This run uses the ASAP7 PDK with modified .lib files. The gates' delay, capacitance and power values were changed, so the results differ from those of the original ASAP7. The other PDK files (.lef, .gds, wire RC) are unchanged.

[src/rtl/pipe_wb_commit.sv]
// rtl/pipe_wb_commit.sv - multi-lane writeback stage with youngest-writer arbitration and retire counter
// Lane 0 is the oldest instruction; a younger lane writing the same index suppresses the older write.
module pipe_wb_commit #(
  parameter int ISSUE_NUM = 2,
  parameter int XLEN      = 64,
  parameter int REG_AW    = 5,
  parameter int CNT_W     = 64
) (
  input  logic                        clk,
  input  logic                        rst,
  input  logic                        stall_wb,
  input  logic                        flush_wb,
  input  logic [ISSUE_NUM-1:0]        in_valid,
  input  logic [ISSUE_NUM-1:0]        in_rd_en,
  input  logic [ISSUE_NUM*REG_AW-1:0] in_rd,
  input  logic [ISSUE_NUM*XLEN-1:0]   in_res,
  output logic [ISSUE_NUM-1:0]        wb_rd_en,
  output logic [ISSUE_NUM*REG_AW-1:0] wb_rd,
  output logic [ISSUE_NUM*XLEN-1:0]   wb_res,
  output logic [ISSUE_NUM-1:0]        wb_valid,
  output logic [CNT_W-1:0]            instret
);

  logic [ISSUE_NUM-1:0]        reg_valid;
  logic [ISSUE_NUM-1:0]        reg_rd_en;
  logic [ISSUE_NUM*REG_AW-1:0] reg_rd;
  logic [ISSUE_NUM*XLEN-1:0]   reg_res;
  logic [ISSUE_NUM-1:0]        killed;
  logic [CNT_W-1:0]            retire_cnt;

  always_ff @(posedge clk) begin
    if (rst || flush_wb) begin
      reg_valid <= '0;
      reg_rd_en <= '0;
      reg_rd    <= '0;
      reg_res   <= '0;
    end else if (!stall_wb) begin
      reg_valid <= in_valid;
      reg_rd_en <= in_rd_en;
      reg_rd    <= in_rd;
      reg_res   <= in_res;
    end
  end

  // An older lane is killed when any younger valid lane targets the same index.
  always_comb begin
    killed = '0;
    for (int i = 0; i < ISSUE_NUM; i++) begin
      for (int j = i + 1; j < ISSUE_NUM; j++) begin
        if (reg_valid[j] && reg_rd_en[j] &&
            (reg_rd[j*REG_AW +: REG_AW] == reg_rd[i*REG_AW +: REG_AW]))
          killed[i] = 1'b1;
      end
    end
  end

  always_comb begin
    wb_valid = reg_valid & {ISSUE_NUM{~stall_wb}};
    wb_rd_en = '0;
    for (int i = 0; i < ISSUE_NUM; i++) begin
      wb_rd_en[i] = wb_valid[i] && reg_rd_en[i] &&
                    (reg_rd[i*REG_AW +: REG_AW] != '0) && !killed[i];
    end
  end

  assign wb_rd  = reg_rd;
  assign wb_res = reg_res;

  always_comb begin
    retire_cnt = '0;
    for (int i = 0; i < ISSUE_NUM; i++)
      retire_cnt = retire_cnt + CNT_W'(wb_valid[i]);
  end

  always_ff @(posedge clk) begin
    if (rst)
      instret <= '0;
    else
      instret <= instret + retire_cnt;
  end

endmodule

[config.mk]
export PLATFORM = asap7
export DESIGN_NAME = pipe_wb_commit
export DESIGN_NICKNAME = d
export VERILOG_FILES = /design/src/rtl/pipe_wb_commit.sv
export SDC_FILE = /design/constraint.sdc
export NUM_CORES = 1
export LEC_CHECK = 0
export BUFFER_PORTS_ARGS = -buffer_cell BUFx2_ASAP7_75t_R
export CAP_MARGIN = 0
export CORE_MARGIN = 1
export CORE_UTILIZATION = 55
export CORNER = TC
export CTS_CLUSTER_DIAMETER = 50
export CTS_CLUSTER_SIZE = 16
export DETAILED_ROUTE_END_ITERATION = 10
export PLACE_DENSITY_LB_ADDON = 0.2
export RECOVER_POWER = 100
export SYNTH_ARGS = -nofsm -noshare
export SYNTH_HDL_FRONTEND = slang
export SYNTH_SLANG_ARGS = --single-unit
export TC_NLDM_LIB_FILES = /design/modified/asap7sc7p5t_AO_RVT_TT_nldm_211120.lib /design/modified/asap7sc7p5t_INVBUF_RVT_TT_nldm_220122.lib /design/modified/asap7sc7p5t_OA_RVT_TT_nldm_211120.lib /design/modified/asap7sc7p5t_SIMPLE_RVT_TT_nldm_211120.lib /design/modified/asap7sc7p5t_SEQ_RVT_TT_nldm_220123.lib
[constraint.sdc]
# times in ps, capacitances in fF
create_clock -name clk -period 1330 [get_ports clk]
set_input_delay 133 -clock clk [delete_from_list [all_inputs] [get_ports clk]]
set_output_delay 133 -clock clk [all_outputs]
set_load 0.5 [all_outputs]
[asap7_excerpts/config.mk]
# Some lines of asap7/config.mk
# A value set with ?= is a default, which the design's own settings replace.
export DONT_USE_CELLS          = *x1p*_ASAP7* *xp*_ASAP7*
export DONT_USE_CELLS          += SDF* ICG*
export PLACE_DENSITY ?= 0.60
export MIN_ROUTING_LAYER       ?= M2
export MIN_CLK_ROUTING_LAYER   ?= M4
export MAX_ROUTING_LAYER       ?= M7
[asap7_excerpts/tech.lef]
# Some lines of asap7/lef/asap7_tech_1x_201209.lef
LAYER M1
  TYPE ROUTING ;
  DIRECTION VERTICAL ;
  PITCH 0.036 ;
  WIDTH 0.018 ;
END M1
LAYER M2
  TYPE ROUTING ;
  DIRECTION HORIZONTAL ;
  WIDTH 0.018 ;
  PITCH 0.045 0.036 ;
END M2
LAYER M3
  TYPE ROUTING ;
  DIRECTION VERTICAL ;
  PITCH 0.036 ;
  WIDTH 0.018 ;
END M3
LAYER M4
  TYPE ROUTING ;
  DIRECTION HORIZONTAL ;
  PITCH 0.048 ;
  WIDTH 0.024 ;
END M4
LAYER M5
  TYPE ROUTING ;
  DIRECTION VERTICAL ;
  PITCH 0.048 ;
  WIDTH 0.024 ;
END M5
LAYER M6
  TYPE ROUTING ;
  DIRECTION HORIZONTAL ;
  PITCH 0.064 ;
  WIDTH 0.032 ;
END M6
LAYER M7
  TYPE ROUTING ;
  DIRECTION VERTICAL ;
  PITCH 0.064 ;
  WIDTH 0.032 ;
  TYPE ROUTING ;
  DIRECTION VERTICAL ;
END M7
# Some lines of asap7/lef/asap7sc7p5t_28_R_1x_220121a.lef
SITE asap7sc7p5t
  CLASS CORE ;
  SIZE 0.054 BY 0.270 ;
END asap7sc7p5t
[asap7_excerpts/setRC.tcl]
# Some lines of asap7/setRC.tcl
# Resistance in kohm and capacitance in fF, per um of wire. Final timing uses extracted values instead.
set_layer_rc -layer M2 -resistance 4.62311E-02 -capacitance 1.84542E-01
set_layer_rc -layer M3 -resistance 3.63251E-02 -capacitance 1.53955E-01
set_layer_rc -layer M4 -resistance 2.03083E-02 -capacitance 1.89434E-01
set_layer_rc -layer M5 -resistance 1.93005E-02 -capacitance 1.71593E-01
set_layer_rc -layer M6 -resistance 1.18619E-02 -capacitance 1.76146E-01
set_layer_rc -layer M7 -resistance 1.25311E-02 -capacitance 1.47030E-01
set_wire_rc -signal -resistance 3.23151E-02 -capacitance 1.73323E-01
set_wire_rc -clock -resistance 5.13971E-02 -capacitance 1.44549E-01
[asap7_excerpts/modified/cells.lib]
/* modified .lib (not the original values) */
/* Excerpt of the modified library that the flow read. Cells: for some kinds of gate, the type with
   the most total area after synthesis. Some cells of the worst setup path after layout are
   included. Delay tables are given for some arcs of that path, cut to the rows and columns near its
   slews and loads. Of an arc's conditions, only those that set its delay on the path are kept.
   Further tables are examples, with their first few index points only. All files have the units and
   conditions of the first. Everything else is left out. */
/* /design/modified/asap7sc7p5t_AO_RVT_TT_nldm_211120.lib (modified) */
library (asap7sc7p5t_AO_RVT_TT_nldm_211120) {
  delay_model : table_lookup;
  capacitive_load_unit (1,ff);
  leakage_power_unit : "1pW";
  time_unit : "1ps";
  voltage_unit : "1V";
  nom_voltage : 0.7;
  lu_table_template (delay_template_7x7_x1) {
    variable_1 : input_net_transition;
    variable_2 : total_output_net_capacitance;
  }
  cell (AOI211x1_ASAP7_75t_R) {
    area : 0.17496;
    leakage_power () {
      value : 67.4017;
    }
    pin (Y) {
      direction : output;
      function : "(!A1 * !B * !C) + (!A2 * !B * !C)";
    }
    pin (A1) {
      direction : input;
      capacitance : 0.731003;
    }
    pin (A2) {
      direction : input;
      capacitance : 0.805502;
    }
    pin (B) {
      direction : input;
      capacitance : 0.783798;
    }
    pin (C) {
      direction : input;
      capacitance : 0.858129;
    }
  }
  cell (AOI21x1_ASAP7_75t_R) {
    area : 0.11664;
    pin (Y) {
      direction : output;
      function : "(!A1 * !B) + (!A2 * !B)";
      timing () {
        related_pin : "A2";
        timing_sense : negative_unate;
        timing_type : combinational;
        cell_rise (delay_template_7x7_x1) {
          index_1 ("20, 40");
          index_2 ("0.36, 0.72, 1.44");
          values ( \
            "13.716, 15.5279, 18.8867", \
            "17.2417, 19.444, 23.4917" \
          );
        }
      }
    }
    pin (A1) {
      direction : input;
      capacitance : 0.990143;
    }
    pin (A2) {
      direction : input;
      capacitance : 0.857327;
    }
    pin (B) {
      direction : input;
      capacitance : 1.00959;
    }
  }
}
/* /design/modified/asap7sc7p5t_INVBUF_RVT_TT_nldm_220122.lib (modified) */
library (asap7sc7p5t_INVBUF_RVT_TT_nldm_211120) {
  lu_table_template (delay_template_7x7_x1) {
    variable_1 : input_net_transition;
    variable_2 : total_output_net_capacitance;
  }
  cell (BUFx2_ASAP7_75t_R) {
    area : 0.0729;
    leakage_power () {
      value : 193.725;
    }
    pin (Y) {
      direction : output;
      function : "A";
      timing () {
        related_pin : "A";
        timing_sense : positive_unate;
        timing_type : combinational;
        cell_fall (delay_template_7x7_x1) {
          index_1 ("5, 10, 20, 40, 80, 160");
          index_2 ("11.52, 23.04, 46.08, 92.16");
          values ( \
            "28.0732, 42.5761, 71.4601, 129.091", \
            "29.3884, 43.918, 72.7854, 130.435", \
            "32.1831, 46.7054, 75.6273, 133.272", \
            "37.286, 51.7438, 80.5936, 138.246", \
            "44.601, 59.1841, 88.0295, 145.628", \
            "54.8503, 69.4167, 98.4091, 155.966" \
          );
        }
      }
    }
    pin (A) {
      direction : input;
      capacitance : 0.438109;
    }
  }
  cell (INVx1_ASAP7_75t_R) {
    area : 0.04374;
    leakage_power () {
      value : 49.624;
    }
    pin (Y) {
      direction : output;
      function : "!A";
      timing () {
        related_pin : "A";
        timing_sense : negative_unate;
        timing_type : combinational;
        cell_rise (delay_template_7x7_x1) {
          index_1 ("5, 10, 20");
          index_2 ("0.72, 1.44, 2.88");
          values ( \
            "7.94322, 11.3174, 17.9118", \
            "10.0043, 13.3583, 19.9098", \
            "13.3322, 17.5589, 24.3393" \
          );
        }
      }
    }
    pin (A) {
      direction : input;
      capacitance : 0.60133;
    }
  }
}
/* /design/modified/asap7sc7p5t_OA_RVT_TT_nldm_211120.lib (modified) */
library (asap7sc7p5t_OA_RVT_TT_nldm_211120) {
  lu_table_template (delay_template_7x7_x1) {
    variable_1 : input_net_transition;
    variable_2 : total_output_net_capacitance;
  }
  power_lut_template (power_template_7x7_x1) {
    variable_1 : input_transition_time;
    variable_2 : total_output_net_capacitance;
  }
  cell (OA211x2_ASAP7_75t_R) {
    area : 0.11664;
    leakage_power () {
      value : 166.368;
    }
    pin (Y) {
      direction : output;
      function : "(A1 * B * C) + (A2 * B * C)";
      timing () {
        related_pin : "A1";
        timing_sense : positive_unate;
        timing_type : combinational;
        cell_rise (delay_template_7x7_x1) {
          index_1 ("5, 10, 20");
          index_2 ("1.44, 2.88, 5.76");
          values ( \
            "32.822, 38.0454, 46.7665", \
            "34.5799, 39.81, 48.5207", \
            "38.4415, 43.6526, 52.3376" \
          );
        }
      }
      internal_power () {
        related_pin : "C";
        when : "(!A1 * A2 * B)";
        rise_power (power_template_7x7_x1) {
          index_1 ("5, 10");
          index_2 ("1.44, 2.88, 5.76");
          values ( \
            "0.204345, 0.211057, 0.219633", \
            "0.202205, 0.209068, 0.218233" \
          );
        }
      }
    }
    pin (A1) {
      direction : input;
      capacitance : 0.488092;
    }
    pin (A2) {
      direction : input;
      capacitance : 0.516908;
    }
    pin (B) {
      direction : input;
      capacitance : 0.393812;
    }
    pin (C) {
      direction : input;
      capacitance : 0.404454;
    }
  }
}
/* /design/modified/asap7sc7p5t_SIMPLE_RVT_TT_nldm_211120.lib (modified) */
library (asap7sc7p5t_SIMPLE_RVT_TT_nldm_211120) {
  lu_table_template (delay_template_7x7_x1) {
    variable_1 : input_net_transition;
    variable_2 : total_output_net_capacitance;
  }
  power_lut_template (power_template_7x7_x1) {
    variable_1 : input_transition_time;
    variable_2 : total_output_net_capacitance;
  }
  cell (AND3x1_ASAP7_75t_R) {
    area : 0.08748;
    leakage_power () {
      value : 85.646;
    }
    pin (Y) {
      direction : output;
      function : "(A * B * C)";
      timing () {
        related_pin : "A";
        timing_sense : positive_unate;
        timing_type : combinational;
        cell_rise (delay_template_7x7_x1) {
          index_1 ("5, 10, 20");
          index_2 ("0.72, 1.44, 2.88");
          values ( \
            "23.8745, 27.9973, 35.0481", \
            "25.2869, 29.4613, 36.4311", \
            "28.411, 32.4653, 39.5038" \
          );
        }
      }
    }
    pin (A) {
      direction : input;
      capacitance : 0.430521;
    }
    pin (B) {
      direction : input;
      capacitance : 0.403701;
    }
    pin (C) {
      direction : input;
      capacitance : 0.403172;
    }
  }
  cell (FAx1_ASAP7_75t_R) {
    area : 0.20412;
    leakage_power () {
      value : 176.117;
    }
    pin (CON) {
      direction : output;
      function : "(!A * !B) + (!A * !CI) + (!B * !CI)";
      timing () {
        related_pin : "A";
        timing_sense : negative_unate;
        timing_type : combinational;
        when : "(!B * CI)";
        cell_fall (delay_template_7x7_x1) {
          index_1 ("40, 80");
          index_2 ("2.88, 5.76");
          values ( \
            "40.9035, 59.7048", \
            "50.2932, 70.5249" \
          );
        }
      }
    }
    pin (SN) {
      direction : output;
      function : "(A * B * !CI) + (A * !B * CI) + (!A * B * CI) + (!A * !B * !CI)";
    }
    pin (A) {
      direction : input;
      capacitance : 1.4433;
    }
    pin (B) {
      direction : input;
      capacitance : 1.5774;
    }
    pin (CI) {
      direction : input;
      capacitance : 1.18062;
    }
  }
  cell (NAND2x1_ASAP7_75t_R) {
    area : 0.08748;
    leakage_power () {
      value : 66.6019;
    }
    pin (Y) {
      direction : output;
      function : "(!A) + (!B)";
      timing () {
        related_pin : "A";
        timing_sense : negative_unate;
        timing_type : combinational;
        cell_rise (delay_template_7x7_x1) {
          index_1 ("5, 10, 20");
          index_2 ("0.72, 1.44");
          values ( \
            "12.245, 15.7427", \
            "14.2691, 17.8817", \
            "18.5858, 22.1303" \
          );
        }
      }
    }
    pin (A) {
      direction : input;
      capacitance : 0.851557;
    }
    pin (B) {
      direction : input;
      capacitance : 0.851685;
    }
  }
  cell (NOR2x1_ASAP7_75t_R) {
    area : 0.08748;
    leakage_power () {
      value : 68.9328;
    }
    pin (Y) {
      direction : output;
      function : "(!A * !B)";
      timing () {
        related_pin : "A";
        timing_sense : negative_unate;
        timing_type : combinational;
        cell_rise (delay_template_7x7_x1) {
          index_1 ("80, 160");
          index_2 ("1.44, 2.88");
          values ( \
            "27.0324, 35.8467", \
            "33.7314, 45.4705" \
          );
        }
      }
    }
    pin (A) {
      direction : input;
      capacitance : 0.811102;
    }
    pin (B) {
      direction : input;
      capacitance : 0.823916;
    }
  }
  cell (OR2x2_ASAP7_75t_R) {
    area : 0.08748;
    leakage_power () {
      value : 223.777;
    }
    pin (Y) {
      direction : output;
      function : "(A) + (B)";
      internal_power () {
        related_pin : "B";
        rise_power (power_template_7x7_x1) {
          index_1 ("5, 10");
          index_2 ("1.44, 2.88, 5.76");
          values ( \
            "0.172929, 0.181747, 0.189974", \
            "0.168999, 0.177751, 0.186307" \
          );
        }
      }
    }
    pin (A) {
      direction : input;
      capacitance : 0.395239;
    }
    pin (B) {
      direction : input;
      capacitance : 0.406196;
    }
  }
  cell (OR5x1_ASAP7_75t_R) {
    area : 0.11664;
    pin (Y) {
      direction : output;
      function : "(A) + (B) + (C) + (D) + (E)";
      timing () {
        related_pin : "E";
        timing_sense : positive_unate;
        timing_type : combinational;
        cell_fall (delay_template_7x7_x1) {
          index_1 ("40, 80");
          index_2 ("2.88, 5.76");
          values ( \
            "82.4912, 97.9064", \
            "89.0337, 104.591" \
          );
        }
      }
    }
    pin (A) {
      direction : input;
      capacitance : 0.402996;
    }
    pin (B) {
      direction : input;
      capacitance : 0.36634;
    }
    pin (C) {
      direction : input;
      capacitance : 0.365045;
    }
    pin (D) {
      direction : input;
      capacitance : 0.365536;
    }
    pin (E) {
      direction : input;
      capacitance : 0.394636;
    }
  }
  cell (XOR2x2_ASAP7_75t_R) {
    area : 0.16038;
    leakage_power () {
      value : 253.653;
    }
    pin (Y) {
      direction : output;
      function : "(A * !B) + (!A * B)";
      timing () {
        related_pin : "A";
        timing_sense : positive_unate;
        timing_type : combinational;
        when : "!B";
        cell_rise (delay_template_7x7_x1) {
          index_1 ("5, 10");
          index_2 ("1.44, 2.88");
          values ( \
            "25.3091, 29.6014", \
            "26.6344, 30.9238" \
          );
        }
      }
    }
    pin (A) {
      direction : input;
      capacitance : 0.930045;
    }
    pin (B) {
      direction : input;
      capacitance : 0.981751;
    }
  }
}
/* /design/modified/asap7sc7p5t_SEQ_RVT_TT_nldm_220123.lib (modified) */
library (asap7sc7p5t_SEQ_RVT_TT_nldm_220123) {
  lu_table_template (delay_template_7x7) {
    variable_1 : input_net_transition;
    variable_2 : total_output_net_capacitance;
  }
  power_lut_template (passive_power_template_7x1) {
    variable_1 : input_transition_time;
  }
  cell (DFFHQNx1_ASAP7_75t_R) {
    area : 0.2916;
    leakage_power () {
      value : 243.521;
    }
    pin (QN) {
      direction : output;
      function : "IQN";
      timing () {
        related_pin : "CLK";
        timing_sense : non_unate;
        timing_type : rising_edge;
        cell_rise (delay_template_7x7) {
          index_1 ("5, 10");
          index_2 ("0.72, 1.44");
          values ( \
            "56.2627, 62.1102", \
            "58.3336, 64.1876" \
          );
        }
      }
    }
    pin (CLK) {
      direction : input;
      capacitance : 0.450999;
      internal_power () {
        when : "(!D * !QN)";
        fall_power (passive_power_template_7x1) {
          index_1 ("5, 10, 20");
          values ( \
            "0.395948, 0.393579, 0.389509" \
          );
        }
      }
    }
    pin (D) {
      direction : input;
      capacitance : 0.530881;
    }
    ff (IQN,IQNN) {
      clocked_on : "CLK";
      next_state : "!D";
    }
  }
}
(results with the modified .lib)
# ---- After elaboration in Yosys (flattened, before gate mapping)
# Cells that the tools add are included.
# W data, S select, Z words.
dict set report word_totals {
  regBits 206
  input_bits 146
  wordCells 22
}
dict set report classes {
  add_sub_neg 2
  eq_ne 1
  n_mux 1
  bitwise 2
  n_reduce_logical 11
}
# cell n
set ops {}
lappend ops {{$add A64 B2 Y64} 1}
lappend ops {{$reduce_bool A5 Y1} 2}
lappend ops {{$logic_and A1 B1 Y1} 7}
lappend ops {{$eq A5 B5 Y1} 1}
lappend ops {{$add A1 B1 Y2} 1}
lappend ops {{$and A2 B2 Y2} 1}
lappend ops {{$logic_not A1 Y1} 1}
lappend ops {{$logic_or A1 B1 Y1} 1}
lappend ops {{$mux W1} 1}
lappend ops {{$not A1 Y1} 1}

# ---- Longest topological paths before layout
dict set report depth {
  depth_word 5
  ltp_mapped 12
  mapped_depth_nobuf 7
}

# ---- Worst setup path before layout
# Ideal clock, no wire load.
dict set report synth_path {
  path_type {input to register}
  from {input stall_wb}
  to {register instret[61]}
  arrival_ps 539.0
  setup_slack_ps 767.1
  stages 10
  n_path_buf 3
  path_cell_list {BUFx2 > BUFx2 > NOR2x1 > FAx1 > OR5x1 > OR4x1 > OR4x1 > BUFx3 > OR5x1 > AOI221x1}
}
dict set report synth_between {
  elab_chain_len 4
}
# item line_no
set synth_lines {}
lappend synth_lines {{start: declaration} 11} ;# input logic stall_wb,
lappend synth_lines {{$not A1 Y1} 58} ;# wb_valid = reg_valid & {ISSUE_NUM{~stall_wb}};
lappend synth_lines {{$and A2 B2 Y2} 58}
lappend synth_lines {{named net wb_valid[1]} 20} ;# output logic [ISSUE_NUM-1:0] wb_valid,
lappend synth_lines {{$add A1 B1 Y2} 72} ;# retire_cnt = retire_cnt + CNT_W'(wb_valid[i]);
lappend synth_lines {{$add A64 B2 Y64} 79} ;# instret <= instret + retire_cnt;
lappend synth_lines {{end signal: assignment} 79}
lappend synth_lines {{end: declaration} 21} ;# output logic [CNT_W-1:0] instret
# The timed path passes the listed nets, and every way through them passes these cells.
# A chain may end at the register's enable or synchronous reset.

# ---- Worst setup path after layout
dict set report layout_path {
  from {input stall_wb}
  to {register instret[54]}
}
dict set report layout_between {
  elab_chain_len 4
}
# item line_no
set layout_lines {}
lappend layout_lines {{$not A1 Y1} 58}
lappend layout_lines {{$and A2 B2 Y2} 58}
lappend layout_lines {{$add A1 B1 Y2} 72}
lappend layout_lines {{$add A64 B2 Y64} 79}
# Every way passes these cells.

# ---- Cells and area after synthesis, for the excerpt's cell types
# cell n total_area_um2
set synth_cell_usage {}
lappend synth_cell_usage {DFFHQNx1 206 60.070}
lappend synth_cell_usage {OA211x2 150 17.496}
lappend synth_cell_usage {OR2x2 157 13.734}
lappend synth_cell_usage {INVx1 211 9.229}
lappend synth_cell_usage {BUFx2 91 6.634}
lappend synth_cell_usage {AND3x1 28 2.449}
lappend synth_cell_usage {OR5x1 16 1.866}
lappend synth_cell_usage {AOI211x1 10 1.750}
lappend synth_cell_usage {NAND2x1 15 1.312}
lappend synth_cell_usage {XOR2x2 6 0.962}
lappend synth_cell_usage {NOR2x1 9 0.787}
lappend synth_cell_usage {AOI21x1 6 0.700}
lappend synth_cell_usage {FAx1 1 0.204}
lappend synth_cell_usage {{types not in the excerpt (13)} 124 13.137}
lappend synth_cell_usage {total 1030 130.331}

# ---- Slew, load and delay along the final worst setup path
# Loads are pin plus wire capacitance. Wire resistance can move a delay away from a plain table lookup.
dict set report layout_path_start {
  path_type {input to register}
  input_arrival_ps 133.0
}
# cell pins edge_in_out input_wire_delay_ps in_slew_ps fanout load_fF cell_delay_ps t_out_ps
set layout_arcs {}
lappend layout_arcs {BUFx2 {A to Y} {fall to fall} 0.0 0.1 65 36.36 48.4 181.4}
lappend layout_arcs {BUFx2 {A to Y} {fall to fall} 16.9 121.4 85 46.56 82.2 280.5}
lappend layout_arcs {NOR2x1 {A to Y} {fall to rise} 9.3 145.1 3 2.59 41.3 331.1}
lappend layout_arcs {FAx1 {A to CON} {rise to fall} 0.2 49.4 4 3.10 44.5 375.8}
lappend layout_arcs {OR5x1 {E to Y} {fall to fall} 0.2 61.7 7 4.31 93.4 469.3}
lappend layout_arcs {OR4x1 {B to Y} {fall to fall} 0.9 56.8 14 10.63 108.0 578.3}
lappend layout_arcs {OR4x1 {A to Y} {fall to fall} 2.1 110.4 11 10.48 119.9 700.3}
lappend layout_arcs {OR3x1 {B to Y} {fall to fall} 2.6 111.0 2 1.56 65.6 768.5}
lappend layout_arcs {AOI21x1 {A2 to Y} {fall to rise} 0.1 25.9 1 0.57 15.9 784.5}
dict set report layout_path_end {
  arrival_ps 784.6
  required_time_ps 1377.7
  setup_slack_ps 593.2
}

(results with the modified .lib)
==> metrics.md <==
| Metric | Value |
|---|---|
| CP Buf/Inv Count | 2 |
| Slowest-stage cell, CP | OR4x1 |
| Number of cells produced by synthesis | 1030 |
| Logic pwr share | 14.5% |
| Nature of the critical path startpoint | primary input |
| Clock power frac | between 30% and 40% |
| Gr ovfl total | 0 |
| Die area | 302.5 um^2 |
| Fmax | ~1400 MHz |
| Fin util | approximately two thirds |
| Final HPWL from detailed placement | between 2000 and 2500 um |
| Post-synth top area share | a little under half |
| Final hold violations | 0 |
| Post-synthesis simple-gate area fraction | a little over a fifth |
| R2r worst-path depth | 7 |
| P_int | ~190 uW |
| Crit-path max FO | 85 |
| Asr flop ratio synth | 0% |
| R2R Path End | instret[54] |
| M3 wire len | between 1000 and 1500 um |
| Vias in the first global route | between 9000 and 10000 |
| Max cap viols | 0 |
| Pin count of the biggest net entering global routing | 110 |
| RSZ-0062 raised after global routing | false |
| Syn nets | 1177 |
| # Post-CTS Setup Buffers | 0 |
| Main synth FF type | DFFHQNx1 |
| Setup violations, final | 0 |
| Switching portion of total power | 26.52% |
| Synth cell types | 26 |
| Min Tclk post-route | 736.8 ps |
| R2R setup slack | around 750 ps |
| 1st-iter DRT viols | 283 |
| First-pass GRT wire length | roughly 4700 um |
| CTS Sinks | 206 |
| Fin cells | 1422 |
| Post-CTS Resized | 0 |
| DP Area | between 150 and 200 um^2 |
| Mean Syn Cell Area | 0.1265 um^2 |
| Main combinational cell family by area after synthesis | simple AND/OR/NAND/NOR gates |
| WL M2 | roughly 1100 um |
| VDD IR max | 0.9367 mV |
| Vias per cell | just over 7 |
| Post-synth top cells | 211 x INVx1, 206 x DFFHQNx1, 157 x OR2x2 |
| CP top delay family | simple AND/OR/NAND/NOR gates |
| Core Box Area | 231.9 um^2 |
| Failing checks | slew limit |
| Pwr/cell area | 1670 nW/um^2 |
| GRT Overall Usage | 11.84% |
| Fin nets | 1457 |
| Fin. max-slew vios | 53 |
| Worst Skew | between 4 and 5 ps |
| Top cells by area, synth | DFFHQNx1 46%, OA211x2 13%, OR2x2 11%, INVx1 7.1%, BUFx2 5.1% |
| H-tree depth | 1 |
| Routed length per instance | 2.177 um |
| Yosys reg bits | slightly above 200 |
| Hold wc startpoint | instret[31] |
| Status | complete, but fails checks |
| Ports | 352 |
| Worst r2r src | reg_valid[1] |
| DR WL M4 | 419 um |
| CTS tree | built |
| Synth area leader | DFFHQNx1 |
| Flop pwr share | about half |
| Die Wd | between 15 and 20 um |
| CP arrival | 785 ps |
| Die Height | ~17 um |
| Compound-Gate Fraction of Synth Area | between 10% and 20% |
| Detailed Route WL | 3096 um |
| Hold depth | 1 |
| Mapped Area | 130.3 um^2 |
| Adder-Cell Fraction of Synth Area | 0.1566% |
| Hold_buf cts | 0 |
| Inserted Clock Buffers | 16 |
| Area growth, synth to finish | 19.35% |
| Seq/Total Area, Yosys | 46.09% |
| Placer Congestion | 0.5478 |
| Top-count cell post-synth | INVx1 |
| DR DRC count | 0 |
| CTS Buffer Depth | 3 |
| Detailed Routing Iterations Pass 1 | 4 |
| Rows | 56 |
| CTS clk-pin slew, worst paths | 15 ps |
| XOR/XNOR share of the synthesized area | 0.9845% |
| Post-route cell area | 155.6 um^2 |
| Antenna Violating Nets Remaining | 0 |
| Crit-path cells | BUFx2 -> BUFx2 -> NOR2x1 -> FAx1 -> OR5x1 -> OR4x1 -> OR4x1 -> OR3x1 -> AOI21x1 |
| Max_slew headroom | -18.62% |
| Routed via count | a little over 10000 |
| Yosys warns | 1 |
| CTS Root Cell | BUFx4 |
| # diodes | 0 |
| Worst Setup End Kind | flop |
| CP max stage delay | approximately 120 ps |
| Fin crit share | 55.40% |
| TNS Setup | 0 ps |
| Setup CP Type | in -> reg |
| Hold WC Path Type | reg -> reg |
| Sw power | 68.90 uW |
| Port-buffer cells | roughly 350 |
| P_leak | roughly 0.18 uW |
| Latest clock arrival within the worst-skew pair | 66 ps |
| Initial Utilization | 56.21% |
| Worst slew pin tran | about 380 ps |
| Critical Path RT | 1378 ps |
| Share of cells above drive strength 1 | 54.12% |
| Worst Hold End | instret[31] |
| Placed cell count | about 1400 |
## worst reg2reg max path, stage by stage (launching register included)
cell      delay, ps
DFFHQNx1         77
NOR2x1           26
FAx1             48
OR5x1            94
OR4x1           109
OR4x1           122
OR3x1            68
AOI21x1          16
## placed cells by master, fill, tap and decap left out
| master | Yosys | layout |
|---|---|---|
| BUFx2 | 91 | 354 |
| INVx1 | 211 | 211 |
| DFFHQNx1 | 206 | 206 |
| OR2x2 | 157 | 157 |
| OA211x2 | 150 | 150 |
| OR4x1 | 40 | 40 |
| AND3x1 | 28 | 28 |
| OR3x1 | 27 | 27 |
| OAI21x1 | 24 | 24 |
| OR5x1 | 16 | 16 |
| NAND2x1 | 15 | 15 |
| BUFx8 | 0 | 14 |
| OA21x2 | 13 | 13 |
| AOI211x1 | 10 | 10 |
| NOR2x1 | 9 | 9 |
| XOR2x2 | 6 | 6 |
| AND2x2 | 6 | 6 |
| AOI21x1 | 6 | 6 |
| NOR3x1 | 3 | 3 |
| BUFx4 | 0 | 3 |
| AO21x1 | 2 | 2 |
| AO31x2 | 2 | 2 |
| XNOR2x2 | 2 | 2 |
| AND4x1 | 1 | 1 |
| AND5x1 | 1 | 1 |
| AOI221x1 | 1 | 1 |
| FAx1 | 1 | 1 |
| BUFx4f | 0 | 1 |
| BUFx3 | 2 | 1 |
## how the worst max path moves through the flow
stage	from	end	depth (start not counted)
2_1_floorplan	stall_wb	instret[61]	10
3_3_place_gp	stall_wb	instret[54]	9
3_5_place_dp	stall_wb	instret[54]	9
4_1_cts	stall_wb	instret[61]	9
5_1_grt	stall_wb	instret[51]	9
6_report	stall_wb	instret[54]	9
## sequential cells by signal (all words and copies together), names as in the netlist
| register | cells |
|---|---|
| instret | 64 |
| reg_rd_en | 2 |
| wb_rd | 10 |
| reg_valid | 2 |
| wb_res | 128 |
## kinds of logic after synthesis
kind of cell,after synthesis
and+or+nand+nor,303
AOI/OAI and AO/OA,208
xor gates and xnor gates,8
DFF,206
buffers and inverters,304
adders and majority gates,1
## through the flow
stage	setup WS (ps)	power [uW]	hold slack, ps
5_1_grt	571.8	268.0	74.22
4_1_cts	631.3	260.9	71.79
3_5_place_dp	558.7	174.2	71.68
6_report	593.2	259.8	72.26
2_1_floorplan	767.1	161.0	66.74
3_3_place_gp	560.8	173.9	71.44
## per-layer routing
metal | GRT usage, % | vias to the layer above | share of wire, %
M7 | 0 | - | 0
M6 | 0 | 0 | 0
M5 | 4.738 | 0 | 7.8
M4 | 3.840 | 238 | 14
M3 | 22.07 | 796 | 43
M2 | 27.67 | 5209 | 35
M1 | - | 3905 | -
## final cells by class
cell class,instances,area [um^2]
clock buffers,18,2.872
fillers,1222,76.33
inverters,211,9.229
multi-input cells,520,54.22
flip-flops and latches,206,60.07
well taps,112,3.266
repair buffers,355,25.89
## power by group through the flow
stage,sequential (uW),clock (uW),combinational (uW)
after floorplan,137,0,24.3
after global placement,137,0,37.0
after detailed placement,137,0,37.2
after CTS,133,90.2,37.5
after global routing,133,95.5,39.4
final,133,89.1,37.5
No activity file was read; power rests on OpenSTA's default activity.
